Note: the PDK is modified. The flow below ran on IHP SG13G2 with a modified .lib file, in which the cells' delays, pin capacitances and power were randomly rescaled. The results are therefore not those of the original IHP SG13G2. The other PDK files (.lef, .gds, wire RC) are unchanged.

--- src/rtl/tdc_readout_if.sv ---
// Bus bundle for the TDC readout back-end: ring/counter capture inputs,
// accumulation/FIFO control and the byte-wide readout.
interface tdc_readout_if #(
  parameter int N_DELAY      = 64,
  parameter int N_CTR        = 16,
  parameter int MAX_AVG_LOG2 = 3
);
  localparam int FW    = $clog2(N_DELAY);
  localparam int SUM_W = N_CTR + 1 + FW + MAX_AVG_LOG2;
  localparam int NB    = (SUM_W + 7) / 8;

  logic [N_DELAY-1:0]                  i_ring;
  logic [N_CTR-1:0]                    i_ctr;
  logic                                i_sample;
  logic [$clog2(MAX_AVG_LOG2+1)-1:0]   i_avg_log2;
  logic                                i_pop;
  logic                                i_clr;
  logic [$clog2(NB+1)-1:0]             i_byte_sel;
  logic [7:0]                          o_data;
  logic                                o_valid;
  logic                                o_ovf;

  modport master (
    output i_ring, i_ctr, i_sample, i_avg_log2, i_pop, i_clr, i_byte_sel,
    input  o_data, o_valid, o_ovf
  );

  modport slave (
    input  i_ring, i_ctr, i_sample, i_avg_log2, i_pop, i_clr, i_byte_sel,
    output o_data, o_valid, o_ovf
  );
endinterface

--- src/rtl/tdc_readout.sv ---
// TDC readout back-end: synchronises the capture request, decodes the ring
// snapshot into a binary timestamp, accumulates 2^k samples and queues the
// sums in a small FIFO exposed one byte at a time.
module tdc_readout #(
  parameter int N_DELAY      = 64,
  parameter int N_CTR        = 16,
  parameter int MAX_AVG_LOG2 = 3,
  parameter int FIFO_DEPTH   = 4
) (
  input logic          clk,
  input logic          rst_n,
  tdc_readout_if.slave bus
);
  localparam int FW    = $clog2(N_DELAY);
  localparam int TS_W  = N_CTR + 1 + FW;
  localparam int SUM_W = TS_W + MAX_AVG_LOG2;
  localparam int NB    = (SUM_W + 7) / 8;
  localparam int CW    = $clog2(FIFO_DEPTH) + 1;
  localparam int AW    = $clog2(FIFO_DEPTH);
  localparam int KW    = $clog2(MAX_AVG_LOG2 + 1);
  localparam int GW    = MAX_AVG_LOG2 + 1;

  logic             r_s1, r_s2, r_s3;
  logic [1:0]       r_vld_pipe;      // [0] capture pulse, [1] timestamp valid
  logic [TS_W-1:0]  r_ts;
  logic [FW-1:0]    w_fine;
  logic [KW-1:0]    w_k_in, w_k, r_k;
  logic [GW-1:0]    r_cnt;
  logic [SUM_W-1:0] r_acc, w_sum;
  logic             w_done;
  logic             r_push;
  logic [SUM_W-1:0] r_push_data;
  logic [SUM_W-1:0] r_mem [FIFO_DEPTH];
  logic [AW-1:0]    r_wptr, r_rptr;
  logic [CW-1:0]    r_count;
  logic             r_ovf;
  logic             w_full, w_empty, w_pop, w_wr;
  logic [NB-1:0][7:0] w_head;
  logic [7:0]       w_data;

  // Two-flop synchroniser plus edge-detect flop; kept across i_clr.
  always_ff @(posedge clk or negedge rst_n) begin
    if (!rst_n) begin
      r_s1 <= 1'b0;
      r_s2 <= 1'b0;
      r_s3 <= 1'b0;
    end else begin
      r_s1 <= bus.i_sample;
      r_s2 <= r_s1;
      r_s3 <= r_s2;
    end
  end

  // Fine position: lowest stage whose value differs from its predecessor.
  always_comb begin
    w_fine = '0;
    for (int i = N_DELAY - 1; i >= 1; i--)
      if (bus.i_ring[i] != bus.i_ring[i-1]) w_fine = FW'(i);
  end

  // Capture pulse and timestamp register; i_clr drops anything in flight.
  always_ff @(posedge clk or negedge rst_n) begin
    if (!rst_n) begin
      r_vld_pipe <= '0;
      r_ts       <= '0;
    end else if (bus.i_clr) begin
      r_vld_pipe <= '0;
    end else begin
      r_vld_pipe <= {r_vld_pipe[0], r_s2 & ~r_s3};
      if (r_vld_pipe[0]) r_ts <= {bus.i_ctr, bus.i_ring[0], w_fine};
    end
  end

  // k is sampled only on the first sample of a group, clamped to the max.
  assign w_k_in = (int'(bus.i_avg_log2) > MAX_AVG_LOG2) ? KW'(MAX_AVG_LOG2)
                                                        : bus.i_avg_log2;
  assign w_k    = (r_cnt == '0) ? w_k_in : r_k;
  assign w_sum  = r_acc + SUM_W'(r_ts);
  assign w_done = (r_cnt + GW'(1)) == (GW'(1) << w_k);

  // Accumulate timestamps; emit the sum once 2^k samples are in.
  always_ff @(posedge clk or negedge rst_n) begin
    if (!rst_n) begin
      r_acc       <= '0;
      r_cnt       <= '0;
      r_k         <= '0;
      r_push      <= 1'b0;
      r_push_data <= '0;
    end else if (bus.i_clr) begin
      r_acc  <= '0;
      r_cnt  <= '0;
      r_k    <= '0;
      r_push <= 1'b0;
    end else begin
      r_push <= 1'b0;
      if (r_vld_pipe[1]) begin
        if (r_cnt == '0) r_k <= w_k_in;
        if (w_done) begin
          r_push      <= 1'b1;
          r_push_data <= w_sum;
          r_acc       <= '0;
          r_cnt       <= '0;
        end else begin
          r_acc <= w_sum;
          r_cnt <= r_cnt + GW'(1);
        end
      end
    end
  end

  assign w_full  = (r_count == CW'(FIFO_DEPTH));
  assign w_empty = (r_count == '0);
  assign w_pop   = bus.i_pop && !w_empty;
  // A full FIFO still accepts a push when the head leaves in the same cycle.
  assign w_wr    = r_push && (!w_full || w_pop);

  // FIFO pointers, occupancy and sticky overflow.
  always_ff @(posedge clk or negedge rst_n) begin
    if (!rst_n) begin
      r_wptr  <= '0;
      r_rptr  <= '0;
      r_count <= '0;
      r_ovf   <= 1'b0;
    end else if (bus.i_clr) begin
      r_wptr  <= '0;
      r_rptr  <= '0;
      r_count <= '0;
      r_ovf   <= 1'b0;
    end else begin
      if (w_wr)  r_wptr <= r_wptr + AW'(1);
      if (w_pop) r_rptr <= r_rptr + AW'(1);
      r_count <= r_count + CW'(w_wr) - CW'(w_pop);
      if (r_push && w_full && !w_pop) r_ovf <= 1'b1;
    end
  end

  // Storage needs no reset: an empty FIFO never shows its contents.
  always_ff @(posedge clk) begin
    if (w_wr && !bus.i_clr) r_mem[r_wptr] <= r_push_data;
  end

  // Byte mux over the head entry, then the status byte, then zeros.
  always_comb begin
    w_head = (NB*8)'(r_mem[r_rptr]);
    w_data = '0;
    for (int b = 0; b < NB; b++)
      if (int'(bus.i_byte_sel) == b && !w_empty) w_data = w_head[b];
    if (int'(bus.i_byte_sel) == NB)
      w_data = {r_ovf, w_empty, w_full, 5'(r_count)};
  end

  assign bus.o_data  = w_data;
  assign bus.o_valid = !w_empty;
  assign bus.o_ovf   = r_ovf;

endmodule

--- src/flat_wrapper.sv ---
// flat-port wrapper written by rule: the top's interface ports become plain ports
module tdc_readout_flat 
#(
  parameter int N_DELAY      = 64,
  parameter int N_CTR        = 16,
  parameter int MAX_AVG_LOG2 = 3,
  parameter int FIFO_DEPTH   = 4
)
  (clk, rst_n, bus_i_ring, bus_i_ctr, bus_i_sample, bus_i_avg_log2, bus_i_pop, bus_i_clr, bus_i_byte_sel, bus_o_data, bus_o_valid, bus_o_ovf);
  tdc_readout_if #(.N_DELAY(N_DELAY), .N_CTR(N_CTR), .MAX_AVG_LOG2(MAX_AVG_LOG2)) bus_i ();
  input logic clk;
  input logic rst_n;
  input wire logic [$bits(bus_i.i_ring)-1:0] bus_i_ring;
  input wire logic [$bits(bus_i.i_ctr)-1:0] bus_i_ctr;
  input wire logic [$bits(bus_i.i_sample)-1:0] bus_i_sample;
  input wire logic [$bits(bus_i.i_avg_log2)-1:0] bus_i_avg_log2;
  input wire logic [$bits(bus_i.i_pop)-1:0] bus_i_pop;
  input wire logic [$bits(bus_i.i_clr)-1:0] bus_i_clr;
  input wire logic [$bits(bus_i.i_byte_sel)-1:0] bus_i_byte_sel;
  output wire logic [$bits(bus_i.o_data)-1:0] bus_o_data;
  output wire logic [$bits(bus_i.o_valid)-1:0] bus_o_valid;
  output wire logic [$bits(bus_i.o_ovf)-1:0] bus_o_ovf;
  assign bus_i.i_ring = bus_i_ring;
  assign bus_i.i_ctr = bus_i_ctr;
  assign bus_i.i_sample = bus_i_sample;
  assign bus_i.i_avg_log2 = bus_i_avg_log2;
  assign bus_i.i_pop = bus_i_pop;
  assign bus_i.i_clr = bus_i_clr;
  assign bus_i.i_byte_sel = bus_i_byte_sel;
  assign bus_o_data = bus_i.o_data;
  assign bus_o_valid = bus_i.o_valid;
  assign bus_o_ovf = bus_i.o_ovf;
  tdc_readout #(.N_DELAY(N_DELAY), .N_CTR(N_CTR), .MAX_AVG_LOG2(MAX_AVG_LOG2), .FIFO_DEPTH(FIFO_DEPTH)) u_core (.clk(clk), .rst_n(rst_n), .bus(bus_i));
endmodule
--- config.mk ---
export PLATFORM = ihp-sg13g2
export DESIGN_NAME = tdc_readout_flat
export DESIGN_NICKNAME = d
export VERILOG_FILES = /design/src/rtl/tdc_readout_if.sv /design/src/rtl/tdc_readout.sv /design/src/flat_wrapper.sv
export SDC_FILE = /design/constraint.sdc
export NUM_CORES = 1
export LEC_CHECK = 0
export BUFFER_PORTS_ARGS = -buffer_cell sg13g2_buf_2
export CAP_MARGIN = 20
export CORE_UTILIZATION = 45
export DETAILED_ROUTE_END_ITERATION = 8
export LIB_FILES = /design/modified/sg13g2_stdcell_typ_1p20V_25C.lib
export PLACE_DENSITY = 0.67
export SLEW_MARGIN = 20
export SYNTH_ARGS = -nofsm -noshare
export SYNTH_HDL_FRONTEND = slang
export SYNTH_SLANG_ARGS = --single-unit
export TNS_END_PERCENT = 5
--- constraint.sdc ---
create_clock -name clk -period 2.8 [get_ports clk]
set_input_delay 0.56 -clock clk [delete_from_list [all_inputs] [get_ports clk]]
set_output_delay 0.56 -clock clk [all_outputs]
set_load 0.005 [all_outputs]
--- ihp-sg13g2_excerpts/config.mk ---
# From ihp-sg13g2/config.mk (excerpt)
# A value set with ?= is a default, which the design's own settings replace.
export DONT_USE_CELLS += \
sg13g2_lgcp_1 \
sg13g2_sighold \
sg13g2_slgcp_1 \
sg13g2_dfrbp_2
export IO_PLACER_V ?= Metal2
export IO_PLACER_H ?= Metal3
export MIN_ROUTING_LAYER    ?= Metal2
export MAX_ROUTING_LAYER    ?= Metal5
--- ihp-sg13g2_excerpts/tech.lef ---
# From ihp-sg13g2/lef/sg13g2_tech.lef (excerpt)
LAYER Metal2
  TYPE ROUTING ;
  DIRECTION VERTICAL ;
  PITCH 0.48 ;
  WIDTH 0.20 ;
END Metal2
LAYER Metal3
  TYPE ROUTING ;
  DIRECTION HORIZONTAL ;
  PITCH 0.42 ;
  WIDTH 0.20 ;
END Metal3
LAYER Metal4
  TYPE ROUTING ;
  DIRECTION VERTICAL ;
  PITCH 0.48 ;
  WIDTH 0.20 ;
END Metal4
LAYER Metal5
  TYPE ROUTING ;
  DIRECTION HORIZONTAL ;
  PITCH 0.42 ;
  WIDTH 0.20 ;
END Metal5
# From ihp-sg13g2/lef/sg13g2_stdcell.lef (excerpt)
SITE CoreSite
  CLASS CORE ;
  SIZE 0.48 BY 3.78 ;
END CoreSite
--- ihp-sg13g2_excerpts/setRC.tcl ---
# From ihp-sg13g2/setRC.tcl (excerpt)
# Resistance in kohm and capacitance in pF, per um of wire. Final timing uses extracted values instead.
set_layer_rc -layer Metal2 -resistance 2.53519E-03 -capacitance 1.69121E-04
set_layer_rc -layer Metal3 -resistance 1.54329E-03 -capacitance 1.82832E-04
set_layer_rc -layer Metal4 -resistance 6.31424E-04 -capacitance 1.66454E-04
set_layer_rc -layer Metal5 -resistance 6.84051E-04 -capacitance 8.57431E-05
set_wire_rc -signal -resistance 2.07259E-03 -capacitance 1.73072E-04
set_wire_rc -clock -resistance 2.48603E-03 -capacitance 1.44812E-04
--- ihp-sg13g2_excerpts/modified/cells.lib ---
/* modified .lib (not the original values) */
/* Excerpt of the modified library that the flow read. Cells: for some kinds of gate, the type with
   the most total area after synthesis of the first run. It also covers part of the worst setup path
   after layout of the first run. Some of that path's arcs have their delay table, with only the
   index points near the path's slews and loads. Where several tables fit an arc's edges, the
   slowest sets its delay; tables that set no delay on this path are left out. Further tables are
   examples, with their first few index points only. Everything else is left out. */
/* /design/modified/sg13g2_stdcell_typ_1p20V_25C.lib (modified) */
library (sg13g2_stdcell_typ_1p20V_25C) {
  delay_model : table_lookup;
  capacitive_load_unit (1,pf);
  leakage_power_unit : "1pW";
  time_unit : "1ns";
  voltage_unit : "1V";
  input_threshold_pct_fall : 50;
  input_threshold_pct_rise : 50;
  nom_voltage : 1.2;
  output_threshold_pct_fall : 50;
  output_threshold_pct_rise : 50;
  slew_lower_threshold_pct_fall : 20;
  slew_lower_threshold_pct_rise : 20;
  slew_upper_threshold_pct_fall : 80;
  slew_upper_threshold_pct_rise : 80;
  power_lut_template (POWER_7x7ds1) {
    variable_1 : input_transition_time;
    variable_2 : total_output_net_capacitance;
  }
  lu_table_template (TIMING_DELAY_7x7ds1) {
    variable_1 : input_net_transition;
    variable_2 : total_output_net_capacitance;
  }
  power_lut_template (passive_POWER_7x1ds1) {
    variable_1 : input_transition_time;
  }
  cell (sg13g2_a21o_1) {
    area : 12.7008;
    pin (X) {
      direction : "output";
      function : "((A1*A2)+B1)";
      timing () {
        related_pin : "A1";
        timing_sense : positive_unate;
        timing_type : combinational;
        when : "!B1";
        cell_rise (TIMING_DELAY_7x7ds1) {
          index_1 ("0.174, 0.3294");
          index_2 ("0.001, 0.0234");
          values ( \
            "0.16906, 0.254667", \
            "0.213623, 0.300858" \
          );
        }
      }
    }
    pin (A1) {
      direction : "input";
      capacitance : 0.00230994;
    }
    pin (A2) {
      direction : "input";
      capacitance : 0.00238624;
    }
    pin (B1) {
      direction : "input";
      capacitance : 0.00223689;
    }
  }
  cell (sg13g2_a21oi_1) {
    area : 9.072;
    cell_leakage_power : 154.544;
    pin (Y) {
      direction : "output";
      function : "!((A1*A2)+B1)";
    }
    pin (A1) {
      direction : "input";
      capacitance : 0.00256183;
    }
    pin (A2) {
      direction : "input";
      capacitance : 0.00259207;
    }
    pin (B1) {
      direction : "input";
      capacitance : 0.00244655;
    }
  }
  cell (sg13g2_a221oi_1) {
    area : 14.5152;
    pin (Y) {
      direction : "output";
      function : "!((A1*A2)+(B1*B2)+C1)";
      timing () {
        related_pin : "A2";
        timing_sense : negative_unate;
        timing_type : combinational;
        when : "(A1 * B1 * !B2 * !C1)";
        cell_rise (TIMING_DELAY_7x7ds1) {
          index_1 ("0.0186, 0.0966, 0.174");
          index_2 ("0.001, 0.0234, 0.039");
          values ( \
            "0.141159, 0.378752, 0.542056", \
            "0.177177, 0.416266, 0.579816", \
            "0.201645, 0.444134, 0.607945" \
          );
        }
      }
    }
    pin (A1) {
      direction : "input";
      capacitance : 0.00252157;
    }
    pin (A2) {
      direction : "input";
      capacitance : 0.0025521;
    }
    pin (B1) {
      direction : "input";
      capacitance : 0.00248585;
    }
    pin (B2) {
      direction : "input";
      capacitance : 0.0025675;
    }
    pin (C1) {
      direction : "input";
      capacitance : 0.00242752;
    }
  }
  cell (sg13g2_and2_1) {
    area : 9.072;
    cell_leakage_power : 231.185;
    pin (X) {
      direction : "output";
      function : "(A*B)";
      timing () {
        related_pin : "A";
        timing_sense : positive_unate;
        timing_type : combinational;
        cell_rise (TIMING_DELAY_7x7ds1) {
          index_1 ("0.0186, 0.0966, 0.174");
          index_2 ("0.001, 0.0234, 0.039");
          values ( \
            "0.0576788, 0.117521, 0.155543", \
            "0.0856839, 0.146373, 0.184329", \
            "0.104062, 0.16547, 0.203622" \
          );
        }
      }
    }
    pin (A) {
      direction : "input";
      capacitance : 0.00264426;
    }
    pin (B) {
      direction : "input";
      capacitance : 0.00263756;
    }
  }
  cell (sg13g2_buf_1) {
    area : 7.2576;
    cell_leakage_power : 163.269;
    pin (X) {
      direction : "output";
      function : "A";
    }
    pin (A) {
      direction : "input";
      capacitance : 0.00183335;
    }
  }
  cell (sg13g2_buf_2) {
    area : 9.072;
    pin (X) {
      direction : "output";
      function : "A";
      timing () {
        related_pin : "A";
        timing_sense : positive_unate;
        timing_type : combinational;
        cell_fall (TIMING_DELAY_7x7ds1) {
          index_1 ("0.0966, 0.174");
          index_2 ("0.001, 0.0468");
          values ( \
            "0.0885691, 0.145736", \
            "0.110276, 0.169175" \
          );
        }
      }
    }
    pin (A) {
      direction : "input";
      capacitance : 0.0021216;
    }
  }
  cell (sg13g2_dfrbpq_1) {
    area : 48.9888;
    cell_leakage_power : 541.147;
    pin (Q) {
      direction : "output";
      function : "IQ";
      timing () {
        related_pin : "CLK";
        timing_sense : non_unate;
        timing_type : rising_edge;
        cell_fall (TIMING_DELAY_7x7ds1) {
          index_1 ("0.0186, 0.0966");
          index_2 ("0.001, 0.0234, 0.039, 0.0648");
          values ( \
            "0.143485, 0.19448, 0.22667, 0.279799", \
            "0.178461, 0.229573, 0.261891, 0.314992" \
          );
        }
      }
    }
    pin (CLK) {
      direction : "input";
      capacitance : 0.00301895;
      internal_power () {
        rise_power (passive_POWER_7x1ds1) {
          index_1 ("0.0186, 0.0966");
          values ( \
            "0.0118201, 0.0114067" \
          );
        }
      }
    }
    pin (D) {
      direction : "input";
      capacitance : 0.00154739;
    }
    pin (RESET_B) {
      direction : "input";
      capacitance : 0.00554446;
    }
    ff (IQ,IQN) {
      clear : "RESET_B'";
      clocked_on : "CLK";
      next_state : "D";
    }
  }
  cell (sg13g2_inv_1) {
    area : 5.4432;
    cell_leakage_power : 87.5744;
    pin (Y) {
      direction : "output";
      function : "!(A)";
      timing () {
        related_pin : "A";
        timing_sense : negative_unate;
        timing_type : combinational;
        cell_rise (TIMING_DELAY_7x7ds1) {
          index_1 ("0.0186, 0.0966, 0.174");
          index_2 ("0.001, 0.0234");
          values ( \
            "0.0162461, 0.0670686", \
            "0.0314684, 0.100629", \
            "0.0390728, 0.127214" \
          );
        }
      }
    }
    pin (A) {
      direction : "input";
      capacitance : 0.00301082;
    }
  }
  cell (sg13g2_mux2_1) {
    area : 18.144;
    cell_leakage_power : 443.41;
    pin (X) {
      direction : "output";
      function : "(!S*A0)+(S*A1)";
      timing () {
        related_pin : "A0";
        timing_sense : positive_unate;
        timing_type : combinational;
        cell_rise (TIMING_DELAY_7x7ds1) {
          index_1 ("0.0186, 0.0966, 0.174");
          index_2 ("0.001, 0.0234");
          values ( \
            "0.0886492, 0.167891", \
            "0.128499, 0.208114", \
            "0.155616, 0.236233" \
          );
        }
      }
      internal_power () {
        related_pin : "S";
        rise_power (POWER_7x7ds1) {
          index_1 ("0.0186, 0.0966, 0.174");
          index_2 ("0.001, 0.0234, 0.039");
          values ( \
            "0.00508299, 0.00529613, 0.00531153", \
            "0.00503184, 0.00523417, 0.00526687", \
            "0.00501437, 0.00517705, 0.00521154" \
          );
        }
      }
    }
    pin (A0) {
      direction : "input";
      capacitance : 0.00330885;
    }
    pin (A1) {
      direction : "input";
      capacitance : 0.00343269;
    }
    pin (S) {
      direction : "input";
      capacitance : 0.00600987;
    }
  }
  cell (sg13g2_nand2_1) {
    area : 7.2576;
    cell_leakage_power : 145.43;
    pin (Y) {
      direction : "output";
      function : "!(A*B)";
      timing () {
        related_pin : "A";
        timing_sense : negative_unate;
        timing_type : combinational;
        cell_rise (TIMING_DELAY_7x7ds1) {
          index_1 ("0.0186, 0.0966");
          index_2 ("0.001, 0.0234, 0.039");
          values ( \
            "0.0190831, 0.0729627, 0.109281", \
            "0.0367127, 0.108791, 0.146404" \
          );
        }
      }
    }
    pin (A) {
      direction : "input";
      capacitance : 0.00328996;
    }
    pin (B) {
      direction : "input";
      capacitance : 0.00339506;
    }
  }
  cell (sg13g2_nor2_1) {
    area : 7.2576;
    cell_leakage_power : 103.654;
    pin (Y) {
      direction : "output";
      function : "!(A+B)";
      timing () {
        related_pin : "A";
        timing_sense : negative_unate;
        timing_type : combinational;
        cell_rise (TIMING_DELAY_7x7ds1) {
          index_1 ("0.0186, 0.0966, 0.174");
          index_2 ("0.001, 0.0234");
          values ( \
            "0.0474011, 0.195396", \
            "0.07414, 0.230565", \
            "0.0886688, 0.261251" \
          );
        }
      }
    }
    pin (A) {
      direction : "input";
      capacitance : 0.00252376;
    }
    pin (B) {
      direction : "input";
      capacitance : 0.00242282;
    }
  }
  cell (sg13g2_o21ai_1) {
    area : 9.072;
    cell_leakage_power : 196.292;
    pin (Y) {
      direction : "output";
      function : "!((A1+A2)*B1)";
      timing () {
        related_pin : "A1";
        timing_sense : negative_unate;
        timing_type : combinational;
        cell_rise (TIMING_DELAY_7x7ds1) {
          index_1 ("0.0966, 0.174, 0.3294");
          index_2 ("0.001, 0.0234");
          values ( \
            "0.107744, 0.289316", \
            "0.128689, 0.320654", \
            "0.158403, 0.378009" \
          );
        }
      }
      internal_power () {
        related_pin : "B1";
        rise_power (POWER_7x7ds1) {
          index_1 ("0.0186, 0.0966, 0.174");
          index_2 ("0.001, 0.0234, 0.039");
          values ( \
            "0.00148448, 0.00193465, 0.00192797", \
            "0.00135005, 0.00172776, 0.00176192", \
            "0.00148002, 0.00160096, 0.00172048" \
          );
        }
      }
    }
    pin (A1) {
      direction : "input";
      capacitance : 0.00364127;
    }
    pin (A2) {
      direction : "input";
      capacitance : 0.00360785;
    }
    pin (B1) {
      direction : "input";
      capacitance : 0.0034664;
    }
  }
  cell (sg13g2_or2_1) {
    area : 9.072;
    cell_leakage_power : 128.682;
    pin (X) {
      direction : "output";
      function : "(A+B)";
      timing () {
        related_pin : "A";
        timing_sense : positive_unate;
        timing_type : combinational;
        cell_rise (TIMING_DELAY_7x7ds1) {
          index_1 ("0.0186, 0.0966");
          index_2 ("0.001, 0.0234");
          values ( \
            "0.05073, 0.110107", \
            "0.0841774, 0.144025" \
          );
        }
      }
    }
    pin (A) {
      direction : "input";
      capacitance : 0.00266625;
    }
    pin (B) {
      direction : "input";
      capacitance : 0.00248089;
    }
  }
  cell (sg13g2_tiehi) {
    area : 7.2576;
    cell_leakage_power : 60.3887;
    pin (L_HI) {
      direction : "output";
      function : "1";
    }
  }
  cell (sg13g2_xnor2_1) {
    area : 14.5152;
    cell_leakage_power : 266.831;
    pin (Y) {
      direction : "output";
      function : "!(A^B)";
      timing () {
        related_pin : "A";
        timing_sense : non_unate;
        timing_type : combinational;
        cell_rise (TIMING_DELAY_7x7ds1) {
          index_1 ("0.0186, 0.0966, 0.174");
          index_2 ("0.001, 0.0234");
          values ( \
            "0.0614676, 0.210649", \
            "0.0925897, 0.246999", \
            "0.111923, 0.278395" \
          );
        }
      }
    }
    pin (A) {
      direction : "input";
      capacitance : 0.00550935;
    }
    pin (B) {
      direction : "input";
      capacitance : 0.00498654;
    }
  }
}
(results with the modified .lib)
# The excerpt's cells in the synthesized netlist of the first run
[synth_cell_usage]
columns = ["lib_cell", "n", "area_um2"]
rows = [
  ["dfrbpq_1", 199, 9748.8],
  ["mux2_1", 134, 2431.3],
  ["o21ai_1", 134, 1215.6],
  ["buf_1", 151, 1095.9],
  ["nand2_1", 89, 645.9],
  ["nor2_1", 86, 624.2],
  ["a21oi_1", 62, 562.5],
  ["xnor2_1", 36, 522.5],
  ["a21o_1", 24, 304.8],
  ["inv_1", 56, 304.8],
  ["and2_1", 32, 290.3],
  ["a221oi_1", 16, 232.2],
  ["or2_1", 23, 208.7],
  ["buf_2", 9, 81.6],
  ["tiehi", 1, 7.3],
  ["types not in the excerpt (19)", 279, 3860.0],
  ["all cells", 1331, 22136.4],
]

# Cell delays on the worst setup path of the routed design of the first run
# Loads are pin plus wire capacitance. Wire resistance can move a delay away from a plain table lookup.
[layout_path_start]
path_kind = "register to register"
launch_clk_at_ns = 0.3088
[layout_path_arcs]
columns = ["lib_cell", "pins", "edge_in_out", "wire_delay_in_ns", "in_slew_ns", "fanout", "load_pF", "arc_delay_ns", "out_arrival_ns"]
rows = [
  ["dfrbpq_1", "CLK->Q", "rise->fall", 0.0000, 0.0271, 7, 0.0323, 0.2165, 0.5253],
  ["a221oi_1", "B2->Y", "fall->rise", 0.0005, 0.0972, 2, 0.0078, 0.2352, 0.7610],
  ["a221oi_1", "A2->Y", "rise->fall", 0.0000, 0.1947, 1, 0.0030, 0.1515, 0.9126],
  ["buf_2", "A->X", "fall->fall", 0.0000, 0.1026, 4, 0.0199, 0.1137, 1.0263],
  ["a21o_1", "A2->X", "fall->fall", 0.0004, 0.0402, 1, 0.0029, 0.1366, 1.1632],
  ["a22oi_1", "A2->Y", "fall->rise", 0.0000, 0.0328, 4, 0.0158, 0.1826, 1.3458],
  ["o21ai_1", "A1->Y", "rise->fall", 0.0002, 0.1958, 4, 0.0149, 0.1891, 1.5350],
  ["a221oi_1", "A2->Y", "fall->rise", 0.0002, 0.1360, 2, 0.0115, 0.3028, 1.8380],
  ["a21o_1", "A1->X", "rise->rise", 0.0002, 0.2454, 5, 0.0223, 0.2714, 2.1095],
  ["a221oi_1", "A1->Y", "rise->fall", 0.0003, 0.1234, 4, 0.0163, 0.2041, 2.3139],
  ["o21ai_1", "A1->Y", "fall->rise", 0.0001, 0.1893, 1, 0.0050, 0.1666, 2.4806],
  ["a22oi_1", "A2->Y", "rise->fall", 0.0000, 0.1154, 1, 0.0026, 0.1085, 2.5892],
]
[layout_path_end]
arrival_ns = 2.5892
required_ns = 2.9886
path_slack_ns = 0.3994

(results with the modified .lib)
==> results of run 1 <==
[final cells by class]
cell class	count	area [um2]
clock buffer	56	1610
fill	2697	24000
inverter	56	305
multi-input combinational	898	10600
sequential	199	9750
tie	104	755
timing repair buffer	178	1480
[cell usage in the layout (no fill, tap or decap), drive strengths merged]
master,count
buf,234
nand3,42
dfrbpq,199
and4,5
nor2,86
mux4,28
a21o,24
and2,32
xnor2,36
nor2b,18
and3,7
a22oi,28
a21oi,62
a221oi,16
nor4,12
nor3,37
or4,9
nand2b,28
inv,56
nand3b,4
xor2,20
or2,24
nand4,12
o21ai,134
or3,11
nand2,89
tiehi,104
mux2,134
[cells in the mapped netlist (32+ instances only)]
| cell | count | area [um2] |
|---|---|---|
| sg13g2_dfrbpq_1 | 199 | 9750 |
| sg13g2_buf_1 | 151 | 1100 |
| sg13g2_mux2_1 | 134 | 2430 |
| sg13g2_o21ai_1 | 134 | 1220 |
| sg13g2_nand2_1 | 89 | 646 |
| sg13g2_nor2_1 | 86 | 624 |
| sg13g2_a21oi_1 | 62 | 562 |
| sg13g2_inv_1 | 56 | 305 |
| sg13g2_nand3_1 | 42 | 381 |
| sg13g2_nor3_1 | 36 | 327 |
| sg13g2_xnor2_1 | 36 | 523 |
| sg13g2_and2_1 | 32 | 290 |
[power by group through the flow]
stage                     Sequential, mW  Combinational (mW)  Clock [mW]
final                               4.46               0.464        1.98
after detailed placement            4.49               0.458           0
after global routing                4.48               0.527        2.12
after CTS                           4.46               0.461        2.00
after global placement              4.49               0.450           0
after floorplan                     4.38               0.420           0
[worst reg2reg max path: cells and delay by family, from the launching register on]
family	cells	stage delay, ns
flip-flops	1	0.22
AO/OA/AOI/OAI	10	1.95
buffers and inverters	1	0.11
[how the worst min path moves through the flow]
| stage | to | cells past startpoint |
|---|---|---|
| 5_1_grt | u_core.r_s2 | 0 |
| 3_5_place_dp | u_core.r_s2 | 0 |
| 6_report | u_core.r_s2 | 0 |
| 4_1_cts | u_core.r_s2 | 0 |
| 2_1_floorplan | u_core.r_s2 | 0 |
| 3_3_place_gp | u_core.r_s2 | 0 |
[cells by family after synthesis]
group | count (synthesis) | share of synthesized area
AOI/OAI and AO/OA | 264 | 0.118
xor gates and xnor gates | 56 | 0.0367
buffers and inverters | 233 | 0.0806
DFF | 199 | 0.440
muxes | 162 | 0.158
other | 1 | 0.000328
and+or+nand+nor | 416 | 0.166
[routing by layer]
layer	global-route usage	up-vias	wire length (um)	part of all wire
Metal1	-	4957	-	-
Metal2	0.183	4152	19800	0.53
Metal3	0.127	94	17300	0.46
Metal4	0	2	457	0.012
Metal5	0	-	0	0
[state kept, by name, indices dropped and copies added (netlist names)]
| name | cells |
|---|---|
| u_core.r_mem | 104 |
| u_core.r_s2 | 1 |
| u_core.r_cnt | 4 |
| u_core.r_s3 | 1 |
| u_core.r_wptr | 2 |
| u_core.r_push | 1 |
| u_core.r_vld_pipe | 2 |
| u_core.r_ts | 23 |
| u_core.r_s1 | 1 |
| u_core.r_rptr | 2 |
| u_core.r_k | 2 |
| u_core.r_push_data | 26 |
| u_core.r_count | 3 |
| u_core.r_acc | 26 |
| u_core.bus.o_ovf | 1 |
[repair_timing]
item,4_1_cts,5_1_grt
endpoints found under the setup margin,0,1
endpoints found under the hold margin,0,0
setup buffers,0,1
[stage by stage]
step	std cells	hold slack [ns]	worst slack, ns	area [um2]
2_1_floorplan	1434	0.171	0.691	22900
3_3_place_gp	1434	0.171	0.340	22900
3_5_place_dp	1434	0.171	0.276	22900
4_1_cts	1490	0.179	0.258	24500
5_1_grt	1491	0.181	0.171	24500
6_report	1491	0.178	0.399	24500
==> results.txt, run 1 <==
- The flow ran to the end, but the final reports show violations.
* Final HPWL DP: 29000 um
- Number of buffer and inverter instances along the worst setup path: 1
* Required time of the critical path: 2.99 ns
* Antenna cell count: 0
* Internal power component: 5.63 mW
* Switching power summed over all nets: 1.28 mW
- After layout, the design draws a total of 6.90 mW.
- The final-report max-slew violation count is 0.
- Worst setup startpoint: u_core.r_acc[7]
- Startpoint of the worst hold path: u_core.r_s1
* Initial Util: 0.456
* Global route total overflow: 0
- Via count of the first global-routing pass: 9567
- Ratio of cells with drive above 1 in the final layout: 0.109
* Largest buffer count on any clock path: 3
- Cell type group with the largest total delay on the critical path: compound AO/OA/AOI/OAI gates
* Part of the Yosys area used for sequential elements: 0.440
* Final sum of negative setup slack: 0 ns
- Clock Sinks: 199
* Violation count after the first detailed-route iteration: 368
* Post-synthesis to final-layout area growth: 10.6%
- Setup crit end: u_core.r_acc[24]
- Max-cap violation count: 0
* Fraction of power spent switching nets: 0.185
- Count of inserted tapcells: 0
* Width of the chip: 257 um
- The largest individual stage delay along the critical path comes from the cell sg13g2_a221oi_1.
- Cts bufs inserted: 49
- The worst hold path belongs to the class flip-flop to flip-flop.
* Primary FF master, synth: sg13g2_dfrbpq_1
- Number of hold buffers added after CTS: 0
- Of all nets on the critical path, the largest fanout is 7.
- Cell chosen for the clock root: sg13g2_buf_8
- 100 I/O pins were placed.
* Area enclosed by the die boundary: 65900 um2
- At the end of the flow the core is filled with cells to 0.505.
- For this run, the post-layout net count is 1576.
* Measured slew at the worst slew-check pin: 0.437 ns
- PostCTS Resize Cnt: 0
- Kind of launch point of the worst setup path: flip-flop
* Count of yosys warnings during synthesis: 1
- Derived from the worst setup path, the maximum achievable clock frequency is 417 MHz.
- Global-route wire length before repair: 60500 um
- Traced cell by cell, the critical path runs through a221oi_1 -> a221oi_1 -> buf_2 -> a21o_1 -> a22oi_1 -> o21ai_1 -> a221oi_1 -> a21o_1 -> a221oi_1 -> o21ai_1 -> a22oi_1.
- The share of total power dissipated in combinational logic is 0.067.
- Fin crit share: 0.857
- Number of vias per cell after detailed routing: 6.17
- Worst setup skew after layout: 0.0123 ns
- CTS built an H-tree with a depth of 5.
- The worst path in the final design needs a cycle of 2.40 ns, including I/O delays and setup.
- Setup repair after global routing left no endpoint under its margin.
- Share of total power in sequential cells: 0.645
* Wirelength per Cell: 25.2 um
- Mapped Area: 22100 um2
* Worst IR drop on VDD: 5130 uV
* Antenna violations before repair: 0
* Pleak: 1810 nW
- Critical path start-end classification: flip-flop to flip-flop
* Via count: 9205
* Number of library cell types mapped by synthesis: 34
- Measured along the y axis, the die boundary spans 257 um.
* Final setup fails: 0
* Final routed wirelength across all metal layers: 37500 um
- The number of cells on the worst reg-to-reg path is 11.
- In this run the critical register-to-register path is launched from u_core.r_acc[7].
- Clock tree from TritonCTS: built
- Worst r2r dst: u_core.r_acc[24]
- In this run, synthesis produced a sequential element count of 199.
* Cell row count: 58
- First-pass detailed-route iteration total: 4
* Worst max-slew margin expressed relative to the limit: 0.826
- Instance count of the mapped netlist: 1331
- The share of total power dissipated in the clock network is 0.287.
* Violated checks: fanout limit
* Global Route Usage Sum: 0.0762
- After floorplanning, the core was sized to cover 48500 um2.
* Power density over the cells: 282 nW/um2
* Later-pin clock latency in the skew report: 0.32 ns
- Maximum number of pins on one net before global-route repair: 17
- Final RePlAce weighted congestion: 0.514
- Clock-pin slew on the worst setup and hold paths: 0.03 ns
- Input and output buffers added on the ports amount to 99.
* # DRC: 0
* Syn_area_per_cell: 16.6 um2
- Worst path most repeated cell: sg13g2_a221oi_1
- Critical Path Stages: 11
- Largest stage delay, worst path: 0.30 ns
* Number of max-fanout violations in the final report: 1
- Reg2reg setup slack: 0.40 ns
- The number of hold violations in the final report came to 0.
- Post-route antenna net violation count: 0
- STA classifies the critical path endpoint as a flip-flop.
- For the worst setup path, the data arrival time is 2.59 ns.
(Power assumes the default switching activity.)
==> run 2: changes to the inputs <==
CORE_UTILIZATION = 50   (was 45)
MAX_ROUTING_LAYER = Metal4   (was default)
PLACE_DENSITY = 0.73   (was 0.67)
(results with the modified .lib)
==> results.txt, run 2 (synthesized netlist as in run 1, its figures left out) <==
- STA classifies the critical path endpoint as a flip-flop.
- From synthesis to final layout, the design area changed by 10.8%.
- The starting utilization of the core area is 0.508 (+0.0513).
- Global route total overflow: 0 (unchanged)
* Startpoint of the worst hold path: u_core.r_s1
- Reg2reg setup slack: 0.41 ns (about the same)
- The final critical-path required period came to 2.39 ns (-0.0136 ns).
* Worst max-slew margin expressed relative to the limit: 0.806 (-0.0200)
* Leading cell type in the layout, fill and taps excluded: sg13g2_dfrbpq_1
- Number of hold buffers added after CTS: 0 (unchanged)
- Clock Sinks: 199 (unchanged)
- Worst setup startpoint: u_core.r_acc[6]
- Worst setup timing slack at the placement stage: 0.261 ns (-0.0142 ns)
- The number of DRC violations after detailed-routing iteration 0 came to 413 (+12%).
- The largest registers in the layout are u_core.r_mem (104), u_core.r_acc (26), u_core.r_push_data (26).
- Clock share of power: 0.287 (about the same)
- Ratio of cells with drive above 1 in the final layout: 0.110 (+0.00172)
* Number of buffer and inverter instances along the worst setup path: 2 (+1)
- The area of the die was 60200 um2 (-8.7%).
- Layout net count: 1580 (+0.25%)
- Biggest fanout along the worst timing path: 5 (-2)
- Pleak: 1490 nW (-18%)
- Unrepaired setup endpoints after global routing: no
* Biggest register: u_core.r_mem
- Final routed wirelength across all metal layers: 38600 um (+2.9%)
- Required time of the critical path: 2.98 ns (about the same)
- Cell type group with the largest total delay on the critical path: compound AO/OA/AOI/OAI gates
* Startpoint of the worst register-to-register path: u_core.r_acc[6]
- Number of max-fanout violations in the final report: 1 (unchanged)
- Via count: 9305 (+1.1%)
- The detailed-router iteration count before antenna repair was 5 (+1).
* Wirelength per Cell: 25.8 um (+2.6%)
- The checks that failed: fanout limit.
* Kind of launch point of the worst setup path: flip-flop
- Later-pin clock latency in the skew report: 0.31 ns (about the same)
* Worst setup skew after layout: 0.00807 ns (-0.00422 ns)
- Cell chosen for the clock root: sg13g2_buf_8
- The number of levels in the clock H-tree is 5 (unchanged).
- The width of the die was 245 um (-4.4%).
- The final-report max-slew violation count came to 0 (unchanged).
- Traced cell by cell, the critical path runs through and2_1 -> a221oi_1 -> a221oi_1 -> buf_2 -> buf_1 -> o21ai_1 -> a21o_1 -> o21ai_1 -> a221oi_1 -> a21o_1 -> a221oi_1 -> o21ai_1 -> a22oi_1.
* Antenna cell count: 0 (unchanged)
- The die span in y was 245 um (-4.4%).
- The data arrival time of the worst path came to 2.57 ns (-0.02 ns).
- Relative contribution of combinational cells to total power: 0.068 (about the same)
- The detailed placer's ending HPWL is 30100 um (+3.9%).
* Largest stage delay, worst path: 0.32 ns (+0.02 ns)
* Count of inserted tapcells: 0 (unchanged)
* Final sum of negative setup slack: 0 ns (unchanged)
- The initial antenna violation count was 0 (unchanged).
- The path with the worst hold slack has its endpoint at u_core.r_s2.
* Measured slew at the worst slew-check pin: 0.487 ns (+0.0501 ns)
- Final number of hold-violating endpoints: 0 (unchanged)
- Final setup fails: 0 (unchanged)
- PostCTS Resize Cnt: 0 (unchanged)
* Number of buffers inserted by port buffering: 99 (unchanged)
- Fraction of power spent switching nets: 0.185 (about the same)
* Placeable core area: 43600 um2 (-10%)
- Share of total power in sequential cells: 0.646 (about the same)
- The number of buffers created by CTS is 49 (unchanged).
- Status: finished with violations
- Reg2reg path depth: 13 (+2)
* # DRC: 0 (unchanged)
* Number of vias per cell after detailed routing: 6.22 (+0.82%)
- The via count of the first global-routing pass is 9432 (-1.4%).
* Fill count: 2317 (-14%)
- The total net switching power came to 1.27 mW (about the same).
* CP max-delay cell: sg13g2_a221oi_1
- Pwr Total: 6.90 mW (about the same)
- The share of the cycle needed by the critical path after routing is 0.853 (-0.00485).
- Cell total after placement: 1437 (+0.21%)
* Global Route Usage Sum: 0.116 (+0.0399)
- The number of flip-flops under the largest register name came to 104 (unchanged).
* Most frequent cells in the layout: 199 x sg13g2_dfrbpq_1, 134 x sg13g2_mux2_1, 134 x sg13g2_o21ai_1
* Worst IR drop on VDD: 3220 uV (-37%)
* Post-route antenna net violation count: 0 (unchanged)
- Post-CTS setup repair buffer count: 0 (unchanged)
- Maximum number of pins on one net before global-route repair: 17 (unchanged)
- The global-route wire length before repair came to 60900 um (+0.79%).
- Clock tree from TritonCTS: built
* Largest buffer count on any clock path: 3 (unchanged)
- Critical path start-end classification: flip-flop to flip-flop
- The worst register-to-register path ends at u_core.r_acc[24].
- The count of pins on the block boundary was 100 (unchanged).
* Worst slack on hold paths: 0.188 ns (+0.0102 ns)
* Worst path most repeated cell: sg13g2_a221oi_1
- The number of rows in the core area was 55 (-5.2%).
* Final RePlAce weighted congestion: 0.641 (+25%)
- The hold path depth was 0 (unchanged).
- Internal power component: 5.63 mW (about the same)
- Setup slack of the critical path after layout: 0.413 ns (+0.0136 ns)
- The non-filler instance count after layout came to 1495 (+0.27%).
- Power density over the cells: 281 nW/um2 (-0.15%)
- Path class of the lowest-slack min-delay path: flip-flop to flip-flop
- The timing-limited maximum frequency is 419 MHz (+0.57%).
- Clock-pin slew on the worst setup and hold paths: 0.03 ns (about the same)
* Max-cap violation count: 0 (unchanged)
run 2: how the worst max path moves through the flow:
stage	to	cells after the start
floorplan	u_core.r_acc[24]	14
global placement	u_core.r_acc[24]	10
detailed placement	u_core.r_acc[24]	10
CTS	u_core.r_acc[24]	11
global route	u_core.r_acc[24]	12
finish	u_core.r_acc[24]	13
run 2: power by group through the flow:
stage / combinational (mW) / clock [mW] / sequential, mW
global placement: 0.449 / 0 / 4.49
floorplan: 0.420 / 0 / 4.38
global route: 0.529 / 2.11 / 4.48
CTS: 0.463 / 2.00 / 4.46
detailed placement: 0.460 / 0 / 4.49
finish: 0.468 / 1.98 / 4.46
run 2: cell type report:
type	instances	area, um2	share of cell area
tie	104	755	0.0308
timing repair buffer	182	1510	0.0617
inverter	56	305	0.0124
multi-input combinational	898	10600	0.432
sequential	199	9750	0.398
clock buffer	56	1610	0.0655
run 2: layer usage:
layer / GRT usage / vias to the layer above / routed length (um)
Metal4: 0 / 0 / 740
Metal2: 0.213 / 4194 / 21000
Metal5: - / - / 0
Metal1: - / 4973 / -
Metal3: 0.131 / 138 / 16900
run 2: through the flow:
step / util / area [um2]
after floorplan: - / 22900
after global placement: 0.525 / 22900
after detailed placement: 0.525 / 22900
after CTS: 0.562 / 24500
after global routing: 0.562 / 24500
final: 0.562 / 24500
